[config.mk]
export PLATFORM = asap7
export DESIGN_NAME = fifo_wr_arbiter
export DESIGN_NICKNAME = d
export VERILOG_FILES = /design/src/rtl/fifo_wr_arbiter.sv
export SDC_FILE = /design/constraint.sdc
export NUM_CORES = 1
export LEC_CHECK = 0
export BUFFER_PORTS_ARGS = -buffer_cell BUFx2_ASAP7_75t_R
export CORE_MARGIN = 2
export CORE_UTILIZATION = 41
export CORNER = TC
export CTS_CLUSTER_DIAMETER = 40
export DETAILED_ROUTE_END_ITERATION = 12
export PLACE_DENSITY = 0.8
export RECOVER_POWER = 25
export SKIP_CTS_REPAIR_TIMING = 1
export SLEW_MARGIN = 15
export SYNTH_ARGS = -nofsm -noshare
export SYNTH_HDL_FRONTEND = slang
export SYNTH_SLANG_ARGS = --single-unit
[constraint.sdc]
# times in ps, capacitances in fF
create_clock -name i_clk -period 345 [get_ports i_clk]
set_clock_uncertainty 20 [all_clocks]
set_input_delay 34.5 -clock i_clk [delete_from_list [all_inputs] [get_ports i_clk]]
set_output_delay 34.5 -clock i_clk [all_outputs]
set_load 0.5 [all_outputs]
[src/rtl/fifo_wr_arbiter.sv]
// fifo_wr_arbiter: packet-locked round-robin arbiter that merges NUM_REQ sources onto one FIFO write port.
// A grant is held from the first beat of a packet until its last beat is written.
module fifo_wr_arbiter #(
   parameter int NUM_REQ    = 4,
   parameter int LOGIC_SIZE = 8
) (
   input  logic                                i_clk,
   input  logic                                i_rst_n,
   input  logic [NUM_REQ-1:0]                  i_valid,
   input  logic [NUM_REQ-1:0][LOGIC_SIZE-1:0]  i_data,
   input  logic [NUM_REQ-1:0]                  i_last,
   output logic [NUM_REQ-1:0]                  o_ready,
   input  logic                                i_fifo_full,
   output logic                                o_fifo_wr,
   output logic [LOGIC_SIZE-1:0]               o_fifo_wdata,
   output logic [NUM_REQ-1:0]                  o_grant,
   output logic                                o_busy
);
   localparam int PW = $clog2(NUM_REQ);
   typedef enum logic {IDLE, LOCKED} state_t;
   state_t state, state_nxt;
   logic [PW-1:0] rr_ptr, rr_nxt, g_idx;
   logic [NUM_REQ-1:0] grant_nxt, pick;
   logic found, g_valid, g_last;
   always_ff @(posedge i_clk or negedge i_rst_n) begin
      if (!i_rst_n) begin
         state   <= IDLE;
         rr_ptr  <= '0;
         o_grant <= '0;
      end else begin
         state   <= state_nxt;
         rr_ptr  <= rr_nxt;
         o_grant <= grant_nxt;
      end
   end
   // Round-robin pick: first pass covers rr_ptr..N-1, second pass wraps to the lowest index.
   always_comb begin
      pick  = '0;
      found = 1'b0;
      for (int n = 0; n < NUM_REQ; n++) begin
         if (!found && i_valid[n] && PW'(n) >= rr_ptr) begin
            pick[n] = 1'b1;
            found   = 1'b1;
         end
      end
      for (int n = 0; n < NUM_REQ; n++) begin
         if (!found && i_valid[n]) begin
            pick[n] = 1'b1;
            found   = 1'b1;
         end
      end
   end
   // o_grant is zero outside LOCKED, so masking by it also forces the IDLE outputs to zero.
   always_comb begin
      g_idx        = '0;
      o_fifo_wdata = '0;
      for (int n = 0; n < NUM_REQ; n++) begin
         g_idx        = o_grant[n] ? PW'(n) : g_idx;
         o_fifo_wdata = o_fifo_wdata | (o_grant[n] ? i_data[n] : '0);
      end
      g_valid   = |(i_valid & o_grant);
      g_last    = |(i_last & o_grant);
      o_ready   = i_fifo_full ? '0 : o_grant;
      o_fifo_wr = g_valid && !i_fifo_full;
      o_busy    = state == LOCKED;
      state_nxt = state;
      grant_nxt = o_grant;
      rr_nxt    = rr_ptr;
      if (state == IDLE && found) begin
         state_nxt = LOCKED;
         grant_nxt = pick;
      end
      if (state == LOCKED && o_fifo_wr && g_last) begin
         state_nxt = IDLE;
         grant_nxt = '0;
         rr_nxt    = (g_idx == PW'(NUM_REQ - 1)) ? '0 : g_idx + 1'b1;
      end
   end
endmodule

======== Word level (Yosys, flattened, before mapping) ========
Cells that the tools add are included.
word-level totals
  word-level logic and storage cells ...... 67
  bits in registers ....................... 7
  output and inout port bits .............. 18
  input bits .............................. 43
cells by class
  add/subtract/negate cells ............... 1
  bitwise operators ....................... 6
  eq/ne operators ......................... 1
  order comparisons ....................... 3
  multiplexer cells ....................... 28
  reductions and logical operators ........ 25
operators with widths
  operator                                                           number
  2-to-1 mux 8 bit                                                   4
  OR 8 bit                                                           3
  2-to-1 mux 1 bit                                                   18
  logical AND 1 bit                                                  14
  2-to-1 mux 4 bit                                                   3
  AND 4 bit                                                          2
  logical NOT 1 bit                                                  8
  OR reduction 4 bit                                                 2
  2-to-1 mux 2 bit                                                   3
  greater-or-equal comparator 1 x 2 -> 1 bit (first input constant)  2
  adder 2 x 1 -> 2 bit (second input constant)                       1
  == test 2 bit (second input constant)                              1
  greater-or-equal comparator 2 bit (first input constant)           1
  nonzero test 2 bit                                                 1
  NOT 1 bit                                                          1

======== Depth between registers and ports, before layout ========
Gate-level depths: netlist of the first run.
  depth in word-level cells ............... 29
  gate-level depth with buffers ........... 7
  depth with buffers taken out ............ 6

======== Worst setup path before layout of the first run ========
OpenSTA, ideal clock, no wires.
  path kind ............................... reg-to-reg
  start point ............................. register o_grant[1]
  end point ............................... register o_grant[0]
  clock period less this slack ............ 253.5 ps
  path buffers ............................ 1
  data arrival time ....................... 212.0 ps
  data required time ...................... 303.5 ps
  cell stages (with the launch flop) ...... 7
  setup time .............................. 21.5 ps
  path slack .............................. 91.5 ps
  path through ............................ DFFASRHQNx1 -> INVx2 -> AO22x1 -> OA21x2 -> BUFx6f -> OAI21x1 -> AO32x2
on the way
  longest elaborated chain between the ends .. 6
  elaborated cells on any way between the ends .. 9
ends and longest elaborated chain
  element                                                        RTL line  RTL
  start: declaration                                             16        output logic [NUM_REQ-1:0] o_grant,
  start signal: assignment                                       33        o_grant <= grant_nxt;
  AND 4 bit (*)                                                  61        g_valid = |(i_valid & o_grant);
  OR reduction 4 bit (*)                                         61
  logical AND 1 bit (*)                                          64        o_fifo_wr = g_valid && !i_fifo_full;
  net o_fifo_wr                                                  14        output logic o_fifo_wr,
  logical AND 1 bit (*) (2 in a row)                             73        if (state == LOCKED && o_fifo_wr && g_last) begin
  2-to-1 mux 4 bit / nonzero test 2 bit (equally long branches)  -
The timed path passes the listed nets; every way through them passes the cells marked *.
A chain may end at the register's enable or synchronous reset.

======== Worst setup path after layout of the first run ========
  start point ............................. register o_grant[1]
  end point ............................... output port o_fifo_wr
on the way
  longest elaborated chain between the ends .. 3
ends and longest elaborated chain
  element             RTL line
  AND 4 bit           61
  OR reduction 4 bit  61
  logical AND 1 bit   64
  end: declaration    14
Every way passes these cells.

==> results of run 1 <==
[power groups by stage]
stage               logic [mW]  registers [mW]  clock network, mW
floorplan                0.105          0.0508                  0
global placement         0.148          0.0520                  0
detailed placement       0.150          0.0528                  0
CTS                      0.150          0.0523             0.0200
global route             0.158          0.0529             0.0212
finish                   0.149          0.0523             0.0198
[logic make-up after synthesis]
logic type / count (synthesis) / synth area share, %
AO/OA/AOI/OAI: 42 / 52.0
buffers and inverters: 13 / 8.10
flip-flops: 7 / 25.9
other: 1 / 0.426
AND/OR/NAND/NOR: 15 / 13.6
[critical path, stage by stage (launching register included)]
cell and delay (ps):
DFFASRHQNx1 76, INVx2 30, AO22x1 33, OA21x2 30, BUFx2 23
[state kept, by name, indices dropped and copies added, names as in the netlist]
signal / flops
rr_ptr: 2
o_grant: 4
o_busy: 1
[metal layers]
layer,global-route usage (%),up-vias
M4,3.34,17
M6,0,0
M3,9.64,103
M7,0,-
M2,12.6,569
M5,1.61,0
M1,-,433
[path summary, 6_finish.rpt]
| kind | startpoint | to | slack, ps | cells after the start |
|---|---|---|---|---|
| min reg2reg | o_grant[1] | o_grant[1] | 54 | 1 |
| min | i_rst_n | o_grant[1] | 3 | 3 |
| max in group asynchronous | i_rst_n | o_grant[0] | 287 | 3 |
| max | o_grant[1] | o_fifo_wr | 61 | 4 |
| max reg2reg | o_grant[1] | o_grant[0] | 63 | 5 |
| min in group i_clk | i_valid[2] | o_grant[2] | 21 | 3 |
[metrics by stage]
stage / hold slack [ps] / power (mW) / cells / worst slack, ps / area (um2)
after floorplan: -6.66 / 0.156 / 84 / 91.5 / 10.5
after global placement: 12.8 / 0.200 / 173 / 70.2 / 15.5
after detailed placement: 13.1 / 0.202 / 173 / 64.6 / 15.5
after CTS: -27.7 / 0.222 / 177 / 61.3 / 15.7
after global routing: 4.19 / 0.232 / 179 / 55.9 / 15.9
final: 3.49 / 0.221 / 179 / 60.7 / 15.9
[layout by cell type (no fill, tap or decap), drive strengths merged]
| cell type | instances |
|---|---|
| AND4 | 2 |
| AO21 | 5 |
| AO22 | 12 |
| AO221 | 8 |
| AO32 | 2 |
| AOI21 | 3 |
| AOI211 | 2 |
| BUF | 66 |
| DFFASRHQN | 7 |
| INV | 8 |
| NAND2 | 5 |
| NOR2 | 6 |
| OA21 | 4 |
| OA211 | 2 |
| OA33 | 1 |
| OAI21 | 2 |
| OAI22 | 1 |
| OR2 | 1 |
| OR3 | 1 |
| TIEHI | 7 |
[area by class of cell]
type                            instances  area [um2]  area share, %
Clock buffer                            4       0.292           1.83
Inverter                                8       0.394           2.48
Multi-Input combinational cell         57        6.74           42.4
Sequential cell                         7        2.65           16.7
Tap cell                               34       0.991           6.24
Tie cell                                7       0.306           1.93
Timing Repair Buffer                   62        4.52           28.4
==> summary.txt, run 1 <==
Timing
  • Post-route setup TNS: 0 ps
  • Pins Over Slew Limit: 0
  • Max transition margin: 78.1%
  • Final Cycle Share: 82.4%
  • FMAX: 3.52 GHz
  • Crit path time final: 284 ps
  • Setup Viol. Count Final: 0
  • Final Hold Vio Count: 0
  • Slew @ Worst Pin: 70.0 ps
  • RSZ-0062 raised after global routing: false

Synth
  • Top-count cell post-synth: AO22x1
  • Yosys cell types: 24
  • Yosys Warn Count: 1
  • FFs w/ async S/R, synth: 100%
  • Synth Flop Type: DFFASRHQNx1
  • Sequential-to-total area share from yosys stat: 25.9%
  • Area contributors post-synth: DFFASRHQNx1 (26%), AO22x1 (15%), AO221x1 (11%)
  • #FFs+latches synth: 7
  • Syn Area/Cell: 0.132 um2
  • Post-Synthesis Cells: 78
  • Mapped cell area: 10.3 um2
  • Commonest cells in the netlist: AO22x1 (12), AO221x1 (8), DFFASRHQNx1 (7), NOR2x1 (6), INVx1 (5)
  • Dominant cell type by area after synthesis: DFFASRHQNx1
  • Share of the synthesized area in the top cell type: 25.9%

Floorplan
  • # IOs: 61
  • Core region area: 22.6 um2
  • Die area: 81.1 um2
  • Initial core utilization: 45.5%
  • Num rows: 17
  • Die width: 9.00 um
  • Chip height: 9.00 um

Route
  • 1st-pass router iterations: 4
  • M4 routed WL: 74 um
  • M3 WL: 152 um
  • Via count: 1122
  • M2 wire length: 134 um
  • DR vias/cell: 6.27
  • Avg WL per Cell: 2.12 um
  • Drt total wl: 380 um
  • DRC: 0
  • Top routing layer used: M5
  • Iteration-0 DRC Markers: 54
  • Post-route ant nets: 0

Place
  • GP Congestion: 0.516
  • Post-DP HPWL: 336 um
  • IO buf count: 60

Clock network
  • Sink Count: 7
  • Htree depth: 1
  • Worst-skew pair later-pin latency: 36 ps
  • Inserted Clock Buffers: 3
  • CTS Root Buffer Type: BUFx2
  • CTS Buffer Depth: 2
  • Clk slew on worst S/H paths: 14 ps
  • TritonCTS clock tree: built

Setup path
  • Worst EP arrival: 230 ps
  • Critical Path Start Type: flop
  • Worst setup EP type: primary output
  • CP Class: flop to primary output
  • WP data required: 291 ps
  • Crit-path max FO: 12

Global routing
  • GR Overflow Total: 0
  • First-pass GRT wire length: 566 um
  • Vias in the first global route: 1051
  • Largest net degree at the start of global routing: 15
  • Overall global routing resource usage: 5.53%

Power and ir drop
  • Comb pwr share: 67.4%
  • Clk pwr share: 9.0%
  • P per Cell Area: 13900 nW/um2
  • Maximum vdd drop: 6040 uV
  • Sw power: 0.0913 mW
  • Sw Ratio: 41.3%
  • P_leak: 11.0 nW
  • Reg power frac: 23.7%
  • Int Pwr: 0.130 mW

Layout
  • NumNets Final: 189
  • FILL cells: 133
  • N_diodes: 0
  • Util after Layout: 70.5%
  • Area growth syn-to-layout: 54.8%
  • Ratio of cells with drive above 1 in the final layout: 56.6%

Run
  • Max cap viols: 0

Worst hold path
  • Hold Path Class: input pin to asynchronous set/reset pin

Outcome
  • Status: finished clean
Power figures use the tool's default switching activity.
==> run 2, diff against run 1 <==
--- a/config.mk
+++ b/config.mk
@@ -7,11 +7,11 @@
 export LEC_CHECK = 0
 export BUFFER_PORTS_ARGS = -buffer_cell BUFx2_ASAP7_75t_R
 export CORE_MARGIN = 2
-export CORE_UTILIZATION = 41
+export CORE_UTILIZATION = 37
 export CORNER = TC
 export CTS_CLUSTER_DIAMETER = 40
 export DETAILED_ROUTE_END_ITERATION = 12
-export PLACE_DENSITY = 0.8
+export PLACE_DENSITY = 0.76
 export RECOVER_POWER = 25
 export SKIP_CTS_REPAIR_TIMING = 1
 export SLEW_MARGIN = 15
==> constraint.sdc (replaced) <==
# times in ps, capacitances in fF
create_clock -name i_clk -period 255 [get_ports i_clk]
set_clock_uncertainty 20 [all_clocks]
set_input_delay 25.5 -clock i_clk [delete_from_list [all_inputs] [get_ports i_clk]]
set_output_delay 25.5 -clock i_clk [all_outputs]
set_load 0.5 [all_outputs]
==> summary.txt, run 2 (synthesis gave the netlist of run 1 again) <==
Outcome
  • Status: complete, but fails checks (was finished clean)
  • Failing checks: negative setup slack

Floorplan
  • Num rows: 18 (was 17)
  • Initial core utilization: 40.7% (was 45.5%)
  • Die area: 85.9 um2 (was 81.1 um2)
  • Core region area: 25.2 um2 (was 22.6 um2)
  • Chip height: 9.27 um (was 9.00 um)
  • # IOs: 61 (unchanged)
  • Die width: 9.27 um (was 9.00 um)

Global routing
  • Largest net degree at the start of global routing: 13 (was 15)
  • Vias in the first global route: 1112 (was 1051)
  • First-pass GRT wire length: 616 um (was 566 um)
  • GR Overflow Total: 0 (unchanged)
  • Overall global routing resource usage: 5.63% (was 5.53%)

Route
  • 1st-pass router iterations: 3 (was 4)
  • Post-route ant nets: 0 (unchanged)
  • Via count: 1216 (was 1122)
  • Iteration-0 DRC Markers: 32 (was 54)
  • DR vias/cell: 6.14 (was 6.27)
  • Avg WL per Cell: 2.08 um (was 2.12 um)
  • Drt total wl: 412 um (was 380 um)
  • DRC: 0 (unchanged)

Layout
  • Ratio of cells with drive above 1 in the final layout: 65.4% (was 56.6%)
  • Max FFs per register: 4 (unchanged)
  • Largest register by flop count: o_grant (unchanged)
  • Commonest non-fill, non-tap cell in the layout: BUFx2 (unchanged)
  • Commonest non-fill, non-tap cells in the layout: BUFx2 (57), BUFx3 (21), AO221x1 (8) (was BUFx2 (66), AO22x1 (12), AO221x1 (8))
  • Area growth syn-to-layout: 75.6% (was 54.8%)
  • NumNets Final: 206 (was 189)
  • Final std cells w/o fill: 198 (was 179)
  • N_diodes: 0 (unchanged)

Place
  • Post-DP HPWL: 354 um (was 336 um)
  • IO buf count: 60 (unchanged)
  • GP Congestion: 0.503 (was 0.516)
  • Pre-CTS setup slack: 7.59 ps (was 64.6 ps)
  • Dpl cells: 185 (was 173)

Clock network
  • Htree depth: 1 (unchanged)
  • CTS Buffer Depth: 2 (unchanged)
  • Sink Count: 7 (unchanged)
  • Inserted Clock Buffers: 3 (unchanged)
  • TritonCTS clock tree: built (unchanged)
  • Worst-skew pair later-pin latency: 38 ps (was 36 ps)
  • Clk slew on worst S/H paths: 17 ps (was 14 ps)
  • CTS Root Buffer Type: BUFx2 (unchanged)

Power and ir drop
  • Final Total Pwr: 0.388 mW (was 0.221 mW)
  • Maximum vdd drop: 9850 uV (was 6040 uV)
  • P_leak: 14.9 nW (was 11.0 nW)
  • P per Cell Area: 21500 nW/um2 (was 13900 nW/um2)

Setup path
  • CP Class: flop to flop (was flop to primary output)
  • FF-to-FF path depth: 6 (was 5)
  • Worst setup EP type: flop (was primary output)
  • Worst EP arrival: 262 ps (was 230 ps)
  • Worst reg2reg endpoint: o_grant[0] (unchanged)
  • Crit path launch: o_grant[2] (was o_grant[1])
  • Critical Path Start Type: flop (unchanged)
  • Worst flop-to-flop path startpoint: o_grant[2] (was o_grant[1])
  • Crit-path max FO: 5 (was 12)
  • R2R Setup Slk: -6 ps (was 63 ps)
  • WP data required: 255 ps (was 291 ps)

Timing
  • Pins Over Slew Limit: 0 (unchanged)
  • Crit path time final: 261 ps
  • Final worst slack: -6.36 ps (was 60.7 ps)
  • Final Cycle Share: 102%
  • RSZ-0062 raised after global routing: true (was false)
  • Slew @ Worst Pin: 48.1 ps (was 70.0 ps)
  • FMAX: 3.83 GHz
  • Final Hold Vio Count: 0 (unchanged)
  • Setup Viol. Count Final: 12 (was 0)
  • Max transition margin: 85.0% (was 78.1%)

Worst hold path
  • Hold Path Class: input pin to asynchronous set/reset pin (unchanged)

Run
  • Max cap viols: 0 (unchanged)
[run 2: layout make-up]
type	instances	area (um2)
clock buffers	4	0.423
fillers	137	7.17
inverters	8	0.408
multi-input cells	57	6.82
flip-flops and latches	7	2.65
well taps	36	1.05
tie cells	7	0.306
repair buffers	79	6.36
[run 2: worst max path at each step]
stage                     slack [ps]              end
after floorplan                    1       o_grant[0]
after global placement            13       o_grant[3]
after detailed placement           8       o_grant[3]
after CTS                        -17  o_fifo_wdata[7]
after global routing             -14  o_fifo_wdata[1]
final                             -6       o_grant[0]
[run 2: layer usage]
layer,part of all wire (%),wire length (um),global-route usage [%]
M3,43,178,10.5
M5,6.8,28,2.45
M2,36,150,11.6
M7,0,0,0
M6,0,0,0
M4,13,54,3.07
[run 2: metrics by stage]
step	cell area [um2]	utilization, %	TNS (ps)	hold WS, ps
after floorplan	10.5	-	0	-15.7
after global placement	16.4	65.0	0	4.03
after detailed placement	16.4	65.0	0	4.40
after CTS	16.8	66.7	-110	-40.4
after global routing	18.0	71.5	-147	6.93
final	18.0	71.5	-58.5	7.45
[run 2: critical path: stages, from the launching register on]
cell and delay (ps):
DFFASRHQNx1 63, INVx2 17, BUFx3 22, AO22x1 28
OA33x2 42, OAI21x1 16, AO32x2 34
[run 2: where the power goes]
part | internal, mW | switching (mW) | total, mW
registers | 0.0499 | 0.0118 | 0.0618
clock network | 0.0283 | 0.0129 | 0.0413
logic | 0.169 | 0.116 | 0.285
